===== config.mk =====
export PLATFORM = ihp-sg13g2
export DESIGN_NAME = logged_evt_arb_flat
export DESIGN_NICKNAME = d
export VERILOG_FILES = /design/src/rtl/logged_sync_pkg.sv /design/src/rtl/logged_evt_arb_if.sv /design/src/rtl/logged_evt_rr_pick.sv /design/src/rtl/logged_evt_arb.sv /design/src/flat_wrapper.sv
export SDC_FILE = /design/constraint.sdc
export NUM_CORES = 1
export LEC_CHECK = 0
export BUFFER_PORTS_ARGS = -buffer_cell sg13g2_buf_1
export CAP_MARGIN = 25
export CORE_AREA = 35 35 98 101
export DETAILED_ROUTE_END_ITERATION = 6
export DIE_AREA = 0 0 133 136
export SYNTH_ARGS = -nofsm -noshare
export SYNTH_HDL_FRONTEND = slang
export SYNTH_SLANG_ARGS = --single-unit

===== constraint.sdc =====
create_clock -name A_CLK -period 1.3 [get_ports A_CLK]
set_input_delay 0.065 -clock A_CLK [delete_from_list [all_inputs] [get_ports A_CLK]]
set_output_delay 0.065 -clock A_CLK [all_outputs]
set_load 0.005 [all_outputs]

===== src/rtl/logged_sync_pkg.sv =====
// Shared types and constants for the logged_sync event arbiter slice.
package logged_sync_pkg;

  typedef enum logic [1:0] {
    IDLE    = 2'd0,
    LAUNCH  = 2'd1,
    WAIT_HI = 2'd2,
    WAIT_LO = 2'd3
  } arb_state_e;

  localparam int unsigned NCH_DEF = 4;
  localparam int unsigned IDW_DEF = 2;

  function automatic int unsigned clog2(input int unsigned v);
    int unsigned r;
    r = 0;
    while ((64'd1 << r) < 64'(v)) r++;
    return r;
  endfunction

endpackage


===== src/rtl/logged_evt_arb_if.sv =====
// Launch/bundled-ID/sync-back handshake between the arbiter and the logged_sync crossing.
interface logged_evt_arb_if #(
  parameter int unsigned IDW = 2
);
  logic           evt_o;
  logic [IDW-1:0] evt_id_o;
  logic           sync_back_i;

  modport master (output evt_o, output evt_id_o, input  sync_back_i);
  modport slave  (input  evt_o, input  evt_id_o, output sync_back_i);
endinterface


===== src/rtl/logged_evt_rr_pick.sv =====
// Combinational round-robin picker: first pending index strictly above ptr_i, wrapping.
module logged_evt_rr_pick #(
  parameter int unsigned NCH = 4,
  parameter int unsigned IDW = 2
) (
  input  logic [NCH-1:0] pend_i,
  input  logic [IDW-1:0] ptr_i,
  output logic           gnt_vld_o,
  output logic [IDW-1:0] gnt_idx_o
);

  int unsigned    idx;
  logic [NCH-1:0] sh;

  always_comb begin
    gnt_vld_o = 1'b0;
    gnt_idx_o = '0;
    idx       = 0;
    sh        = '0;
    for (int unsigned k = 1; k <= NCH; k++) begin
      idx = (int'(ptr_i) + k) % NCH;
      sh  = pend_i >> idx;
      if (!gnt_vld_o && sh[0]) begin
        gnt_vld_o = 1'b1;
        gnt_idx_o = IDW'(idx);
      end
    end
  end

endmodule


===== src/rtl/logged_evt_arb.sv =====
// Round-robin scheduler sharing one logged_sync crossing among NCH event sources.
// Optional watchdog on the sync-back wait: define LOGSYNC_TIMEOUT_EN.
module logged_evt_arb
  import logged_sync_pkg::*;
#(
  parameter int unsigned NCH    = NCH_DEF,
  parameter int unsigned IDW    = IDW_DEF,
  parameter int unsigned TO_CYC = 64
) (
  input  logic                 A_CLK,
  input  logic                 A_RST,
  input  logic [NCH-1:0]       req_i,
  logged_evt_arb_if.master     xif,
  output logic                 busy_o,
  output logic [NCH-1:0]       pend_o,
  output logic [NCH-1:0]       coal_o,
  input  logic [NCH-1:0]       coal_clr_i,
  output logic                 timeout_o
);

  if (IDW < clog2(NCH) || NCH < 1 || NCH > 16 || TO_CYC < 1) begin : g_param_chk
    $error("logged_evt_arb: illegal NCH/IDW/TO_CYC combination");
  end

  arb_state_e     state_q;
  logic [NCH-1:0] pend_q, pend_d;
  logic [NCH-1:0] coal_q, coal_d;
  logic [IDW-1:0] ptr_q;
  logic [IDW-1:0] evt_id_q;
  logic           evt_q;
  logic           gnt_vld;
  logic [IDW-1:0] gnt_idx;
  logic [NCH-1:0] gnt_mask;
  logic           to_hit;

  logged_evt_rr_pick #(.NCH(NCH), .IDW(IDW)) u_pick (
    .pend_i    (pend_q),
    .ptr_i     (ptr_q),
    .gnt_vld_o (gnt_vld),
    .gnt_idx_o (gnt_idx)
  );

  // A request landing on the granted channel re-arms pend, so it is never counted as coalesced.
  always_comb begin
    gnt_mask = '0;
    if (state_q == IDLE && gnt_vld) gnt_mask = NCH'(1) << gnt_idx;
    pend_d = (pend_q & ~gnt_mask) | req_i;
    coal_d = (coal_q & ~coal_clr_i) | (req_i & pend_q & ~gnt_mask);
  end

  always_ff @(posedge A_CLK or posedge A_RST) begin
    if (A_RST) begin
      state_q  <= IDLE;
      pend_q   <= '0;
      coal_q   <= '0;
      ptr_q    <= IDW'(NCH - 1);
      evt_id_q <= '0;
      evt_q    <= 1'b0;
    end else begin
      pend_q <= pend_d;
      coal_q <= coal_d;
      evt_q  <= 1'b0;
      case (state_q)
        IDLE: begin
          if (gnt_vld) begin
            state_q  <= LAUNCH;
            evt_q    <= 1'b1;
            evt_id_q <= gnt_idx;
            ptr_q    <= gnt_idx;
          end
        end
        LAUNCH:  state_q <= WAIT_HI;
        WAIT_HI: begin
          if (to_hit)                state_q <= IDLE;
          else if (xif.sync_back_i)  state_q <= WAIT_LO;
        end
        WAIT_LO: begin
          if (to_hit)                state_q <= IDLE;
          else if (!xif.sync_back_i) state_q <= IDLE;
        end
        default: state_q <= IDLE;
      endcase
    end
  end

`ifdef LOGSYNC_TIMEOUT_EN
  localparam int unsigned CNTW = (clog2(TO_CYC) > 0) ? clog2(TO_CYC) : 1;

  logic [CNTW-1:0] cnt_q;
  logic            timeout_q;
  logic            stay;

  // Counter only advances while the FSM holds in a wait state; any transition restarts it.
  assign stay   = (state_q == WAIT_HI && !xif.sync_back_i) ||
                  (state_q == WAIT_LO &&  xif.sync_back_i);
  assign to_hit = (state_q == WAIT_HI || state_q == WAIT_LO) &&
                  (cnt_q == CNTW'(TO_CYC - 1));

  always_ff @(posedge A_CLK or posedge A_RST) begin
    if (A_RST) begin
      cnt_q     <= '0;
      timeout_q <= 1'b0;
    end else begin
      cnt_q     <= (stay && !to_hit) ? cnt_q + CNTW'(1) : '0;
      timeout_q <= timeout_q | to_hit;
    end
  end

  assign timeout_o = timeout_q;
`else
  assign to_hit    = 1'b0;
  assign timeout_o = 1'b0;
`endif

  assign xif.evt_o    = evt_q;
  assign xif.evt_id_o = evt_id_q;
  assign busy_o       = (state_q != IDLE);
  assign pend_o       = pend_q;
  assign coal_o       = coal_q;

endmodule


===== src/flat_wrapper.sv =====
// flat-port wrapper written by rule: the top's interface ports become plain ports
module logged_evt_arb_flat import logged_sync_pkg::*;
#(
  parameter int unsigned NCH    = NCH_DEF,
  parameter int unsigned IDW    = IDW_DEF,
  parameter int unsigned TO_CYC = 64
)
  (A_CLK, A_RST, req_i, busy_o, pend_o, coal_o, coal_clr_i, timeout_o, xif_evt_o, xif_evt_id_o, xif_sync_back_i);
  logged_evt_arb_if #(.IDW(IDW)) xif_i ();
  input  logic A_CLK;
  input  logic A_RST;
  input  logic [NCH-1:0] req_i;
  output logic busy_o;
  output logic [NCH-1:0] pend_o;
  output logic [NCH-1:0] coal_o;
  input  logic [NCH-1:0] coal_clr_i;
  output logic timeout_o;
  output wire logic [$bits(xif_i.evt_o)-1:0] xif_evt_o;
  output wire logic [$bits(xif_i.evt_id_o)-1:0] xif_evt_id_o;
  input wire logic [$bits(xif_i.sync_back_i)-1:0] xif_sync_back_i;
  assign xif_evt_o = xif_i.evt_o;
  assign xif_evt_id_o = xif_i.evt_id_o;
  assign xif_i.sync_back_i = xif_sync_back_i;
  logged_evt_arb #(.NCH(NCH), .IDW(IDW), .TO_CYC(TO_CYC)) u_core (.A_CLK(A_CLK), .A_RST(A_RST), .req_i(req_i), .xif(xif_i), .busy_o(busy_o), .pend_o(pend_o), .coal_o(coal_o), .coal_clr_i(coal_clr_i), .timeout_o(timeout_o));
endmodule

==> summary.md, run 1 <==
| Metric | Value |
|---|---|
| Run status | `completed` |
| Total power | `1430 uW` |
| CTS tree | `done` |
| CP Launch Type | `flip-flop` |
| Crit path arrival time | `approximately 1.2 ns` |
| CTS Sinks | `15` |
| Initial Util | `33.1%` |
| Crit path launch | `u_core.pend_o[3]` |
| Maximum clock path buffer count | `2` |
| Final Net Count | `111` |
| Initial detailed-routing violation count | `6` |
| DPL Wire Length | `2260 um` |
| Switching pwr | `364 uW` |
| Register bit total from synthesis | `15` |
| Die height | `136 um` |
| FF-to-FF path depth | `5` |
| Power Density | `970 mW/mm^2` |
| CP max FO | `8` |
| Seq pwr share | `61.7%` |
| Total track usage | `2.09%` |
| Initial antenna violation count | `0` |
| Worst-path clk slew | `0.05 ns` |
| Fin. Hold Viols | `0` |
| Slowest Stage Delay on Critical Path | `0.26 ns` |
| P&R area growth vs syn | `17.3%` |
| CTS root buf | `buf_2` |
| Share of cells above drive strength 1 | `10.1%` |
| Routed vias | `around 540` |
| Post-CTS Resized | `0` |
| Critical path class | `reg -> reg` |
| Mapped cell area | `between 0.001 and 0.0015 sq mm` |
| Largest family of logic cells by synthesized area | `simple AND/OR/NAND/NOR gates` |
| Final cycle utilization of the critical path | `84.7%` |
| Setup TNS | `0 ns` |
| Worst Clk Skew | `0.00439 ns` |
| Register area | `between 700 and 800 sq um` |
| GPL Wtd Cong | `a little under 0.5` |
| Simple-Gate Fraction of Synth Area | `19.8%` |
| XOR/XNOR Fraction of Synth Area | `0%` |
| Hold WS | `0.0541 ns` |
| R2R Path Start | `u_core.pend_o[3]` |
| DR WL Metal3 | `between 1000 and 1500 um` |
| Setup Buffers After CTS | `0` |
| Routed wire length | `2640 um` |
| Final slew viol count | `0` |
| Critical hold path startpoint | `req_i[3]` |
| # port buffers | `22` |
| Synth cell types | `23` |
| Largest net degree at the start of global routing | `9` |
| Grt ovf | `0` |
| Placed cell area | `0.00142 sq mm` |
| P_int | `1070 uW` |
| Drt first pass iters | `3` |
| CP Data Required Time | `around 1.4 ns` |
| First-pass GRT wire length | `between 3000 and 4000 um` |
| Die W | `about 130 um` |
| Total core area | `0.00380 sq mm` |
| Fill count | `around 250` |
| Post-synthesis compound-gate area fraction | `roughly 15%` |
| Wire length per cell | `about 27 um` |
| Sequential area share after synthesis | `roughly three fifths` |
| Cell area after layout | `0.00148 sq mm` |
| Top Ports | `24` |
| DRC violations left | `0` |
| Post-synthesis cell count | `70` |
| RSZ-0062 raised after global routing | `no` |
| Worst Setup Slack post-DPL | `0.202 ns` |
| Sw frac | `about 25%` |
| Die area | `0.0181 sq mm` |
| Final Critical Period | `approximately 1.1 ns` |
| CP max stage cell | `dfrbpq_1` |
| Row Count | `16` |
| Tap cells | `0` |
| Worst-skew pair later-pin latency | `0.17 ns` |
| Metal4 WL | `35 um` |
| Vias in the first global route | `approximately 550` |
| Hold buffers post-CTS | `0` |
| Total CTS buffers | `5` |
| Static Leak | `~0.15 uW` |
| Cell Chain, Critical Path | `nor2b_2, a21oi_2, o21ai_1, nand3_1, a21o_1` |
| Worst hold path class | `in -> reg` |
| Slew @ Worst Pin | `0.253 ns` |
| Area of the multi-input gates | `468 sq um` |
| Ys Warns | `1` |
| Reg2reg end | `u_core.pend_o[1]` |
| Critical Path Sink Type | `flip-flop` |
| Slew HR | `roughly nine tenths` |
| Hold path depth | `3` |
| Wl on Metal2 | `1450 um` |
| Pins over their fanout limit | `0` |
| Final setup vio count | `0` |
| Diode count | `0` |
| DRT antenna net count | `0` |
| Max-cap viol count | `0` |
| Max Clock Freq | `roughly 910 MHz` |
| Reg2Reg Setup Slack | `~0.2 ns` |
| Vias per cell | `5.40` |
| Worst setup margin | `0.199 ns` |
| Clk pwr share | `about 12%` |
| Syn avg cell area | `approximately 18 sq um` |
| Post-synthesis net count | `81` |
| VDD IR-drop max | `about 5100 uV` |
| Mux cell area share after synthesis | `2.89%` |
| Comb power frac | `26.1%` |
| Top_reg_cell synth | `dfrbpq_1` |
| Worst setup path end | `u_core.pend_o[1]` |
| H-tree lvl count | `2` |
==> power by group through the flow <==
stage	registers, uW	clock network, uW	logic [uW]
after floorplan	881	0	252
after global placement	889	0	376
after detailed placement	892	0	385
after CTS	885	185	386
after global routing	896	201	422
final	883	175	373
==> cells by family (layout without fill, tap and decap cells) <==
logic type	Yosys count	after routing
flip-flops	15	15
multiplexers	2	2
AND/OR/NAND/NOR	27	27
buffers and inverters	8	37
AO/OA/AOI/OAI	17	17
other	1	1
==> synth_stat cells (2+ instances only) <==
master / number / area (sq um)
dfrbpq_1: 15 / 735
o21ai_1: 7 / 63.5
a21o_1: 6 / 76.2
inv_1: 6 / 32.7
nand2_1: 5 / 36.3
nand3_1: 4 / 36.3
nor2b_1: 4 / 36.3
nand2b_1: 3 / 27.2
a21oi_1: 2 / 18.1
and2_1: 2 / 18.1
mux2_1: 2 / 36.3
nand4_1: 2 / 21.8
or2_1: 2 / 18.1
==> critical path: cells and delay by family (launching register included) <==
kind               cells  cell delay (ns)
AOI/OAI and AO/OA      3             0.39
and+or+nand+nor        2             0.33
DFF                    1             0.26
==> routing by layer <==
layer   track usage [%]  share of wire [%]
Metal2             5.27                 55
Metal3             3.32                 44
Metal4                0                1.3
Metal5                0                  0
==> cell usage in the layout (no fill, tap or decap) <==
master,count
nor2b_2,1
a22oi_1,1
inv_1,7
mux2_1,2
a21o_1,6
nand3_1,4
nor2_1,1
nor2_2,1
nand2b_1,3
nand4_1,2
a21oi_2,1
tielo,1
nand2_1,5
inv_2,1
and2_1,2
dfrbpq_1,15
or2_2,1
nand3b_1,1
nor2b_1,4
buf_1,24
buf_2,5
or2_1,2
a21oi_1,2
o21ai_1,7
==> area by class of cell <==
cell class,count,area share (%)
Sequential cell,15,49.8
Multi-Input combinational cell,46,31.7
Timing Repair Buffer,24,11.8
Clock buffer,5,3.08
Inverter,7,2.71
Tie cell,1,0.492
Clock inverter,1,0.369
==> through the flow <==
step                utilization (%)  cells
CTS                            38.8     99
floorplan                         -     70
global placement               37.5     93
detailed placement             37.5     93
global route                   38.8     99
finish                         38.8     99
==> worst min path at each step <==
stage,to,slack [ns]
3_3_place_gp,u_core.pend_o[3],0.23
4_1_cts,u_core.pend_o[3],0.04
5_1_grt,u_core.pend_o[0],0.04
2_1_floorplan,u_core.pend_o[3],0.16
6_report,u_core.pend_o[3],0.05
3_5_place_dp,u_core.pend_o[0],0.24
==> registers in the layout (all words and copies together), names as in the netlist <==
register             flops
u_core.coal_o            4
u_core.pend_o            4
u_core.ptr_q             2
u_core.state_q           2
u_core.xif.evt_id_o      2
u_core.xif.evt_o         1
(Power assumes the default switching activity.)
==> run 2: changes to the inputs <==
Clock period 1.3 ns to 1.1 ns, I/O delays scaled along.
==> summary.md, run 2 (same netlist as run 1, synthesis figures left out) <==
| Metric | Value |
|---|---|
| Final Critical Period | `1.01 ns (-0.0863 ns)` |
| Initial detailed-routing violation count | `7 (+1)` |
| Fin. Hold Viols | `0 (unchanged)` |
| Hold WS | `0.0410 ns (-0.0130 ns)` |
| Total CTS buffers | `5 (unchanged)` |
| Total track usage | `2.22% (+0.13 points)` |
| Commonest cells after routing, fill and taps aside | `buf_1 (26), dfrbpq_1 (14), o21ai_1 (7), inv_1 (7), a21o_1 (6)` |
| DPL Wire Length | `2290 um (+1.3%)` |
| DRC violations left | `0 (unchanged)` |
| Worst-path clk slew | `0.05 ns (about the same)` |
| Critical path class | `reg -> reg` |
| Critical Path Sink Type | `flip-flop` |
| CP max FO | `6 (-2)` |
| Tap cells | `0 (unchanged)` |
| Setup TNS | `0 ns (unchanged)` |
| Most common cell after layout, fill and taps aside | `buf_1` |
| Grt ovf | `0 (unchanged)` |
| VDD IR-drop max | `5610 uV (+9.8%)` |
| GPL Wtd Cong | `0.485 (-0.27%)` |
| # port buffers | `22 (unchanged)` |
| H-tree lvl count | `2 (unchanged)` |
| Share of cells above drive strength 1 | `10.9% (+0.79 points)` |
| Fill count | `250 (+1.2%)` |
| CP Data Required Time | `1.16 ns (-0.20 ns)` |
| CP Launch Type | `flip-flop` |
| Cell area after layout | `0.00149 sq mm (+1.1%)` |
| Hold path depth | `2 (-1)` |
| CTS tree | `done` |
| Top Ports | `24 (unchanged)` |
| P&R area growth vs syn | `18.6%` |
| DRT antenna net count | `0 (unchanged)` |
| Slew @ Worst Pin | `0.267 ns (+0.0135 ns)` |
| Worst Clk Skew | `0.00156 ns (-0.00283 ns)` |
| Static Leak | `0.148 uW (-1.1%)` |
| Max Clock Freq | `986 MHz (+8.5%)` |
| RSZ-0062 raised after global routing | `no` |
| Maximum clock path buffer count | `2 (unchanged)` |
| Hold buffers post-CTS | `0 (unchanged)` |
| Final Net Count | `113 (+1.8%)` |
| Routed wire length | `2830 um (+7.0%)` |
| CTS root buf | `buf_2` |
| Total power | `1730 uW (+21%)` |
| Largest net degree at the start of global routing | `9 (unchanged)` |
| Slew HR | `89.4% (-0.54 points)` |
| Wire length per cell | `28.0 um (+4.9%)` |
| Placed cell area | `0.00143 sq mm (+0.51%)` |
| Routed vias | `578 (+8.0%)` |
| Worst-skew pair later-pin latency | `0.18 ns (about the same)` |
| Final setup vio count | `0 (unchanged)` |
| Power Density | `1160 mW/mm^2 (+19%)` |
| Initial Util | `33.1% (unchanged)` |
| First-pass GRT wire length | `4080 um (+7.2%)` |
| Die W | `133 um (unchanged)` |
| Max-cap viol count | `0 (unchanged)` |
| Total core area | `0.00380 sq mm (unchanged)` |
| CTS Sinks | `15 (unchanged)` |
| Vias per cell | `5.72 (+5.9%)` |
| Die height | `136 um (unchanged)` |
| Run status | `completed` |
| Vias in the first global route | `597 (+8.7%)` |
| Crit path arrival time | `1.08 ns (-0.08 ns)` |
| Diode count | `0 (unchanged)` |
| FF-to-FF path depth | `5 (unchanged)` |
| Row Count | `16 (unchanged)` |
| Pins over their fanout limit | `0 (unchanged)` |
| Final cycle utilization of the critical path | `92.2% (+7.5 points)` |
| Drt first pass iters | `4 (+1)` |
| Worst hold path class | `in -> reg` |
| Die area | `0.0181 sq mm (unchanged)` |
| Initial antenna violation count | `0 (unchanged)` |
| Final slew viol count | `0 (unchanged)` |
[run 2: timing repair]
item | CTS | global route
endpoints found under the hold margin | 0 | 0
resized for setup | 0 | 1
setup buffers | 0 | 1
setup endpoints to repair | 0 | 6
[run 2: worst paths after layout]
check	to	slack, ns	startpoint
setup / recovery	u_core.coal_o[2]	0.09	u_core.ptr_q[1]
hold / removal	u_core.pend_o[0]	0.04	req_i[0]
setup reg to reg	u_core.coal_o[2]	0.09	u_core.ptr_q[1]
hold reg to reg	u_core.state_q[1]	0.29	u_core.state_q[0]
max in group asynchronous	u_core.ptr_q[1]	0.74	A_RST
min in group asynchronous	u_core.coal_o[2]	0.09	A_RST
[run 2: per-layer routing]
metal	routed length (um)	part of all wire [%]	global-route usage [%]
Metal5	3	0.11	0
Metal4	124	4.4	0
Metal3	1260	44	3.77
Metal2	1440	51	5.30
[run 2: stage by stage]
step / cells / worst slack [ns] / util [%]
floorplan: 70 / 0.148 / -
global placement: 94 / 0.105 / 37.6
detailed placement: 94 / 0.0617 / 37.6
CTS: 100 / 0.0447 / 39.0
global route: 101 / 0.00373 / 39.2
finish: 101 / 0.0855 / 39.2
[run 2: worst max-delay path, stage by stage (launching register included)]
cell and delay (ns):
dfrbpq_1 0.24, mux2_1 0.19, a22oi_1 0.11, o21ai_1 0.13, o21ai_1 0.16, o21ai_1 0.07
[run 2: layout make-up]
| type | instances | area, sq um | share of cell area [%] |
|---|---|---|---|
| Sequential cell | 15 | 737 | 49.4 |
| Multi-Input combinational cell | 46 | 468 | 31.4 |
| Timing Repair Buffer | 26 | 189 | 12.7 |
| Clock buffer | 5 | 45.4 | 3.04 |
| Inverter | 7 | 39.9 | 2.68 |
| Tie cell | 1 | 7.26 | 0.487 |
| Clock inverter | 1 | 5.44 | 0.365 |
[run 2: power breakdown]
group | switching, uW | internal [uW] | total [uW]
registers | 92.6 | 957 | 1050
logic | 245 | 228 | 473
clock network | 113 | 92.2 | 205
total | 450 | 1280 | 1730
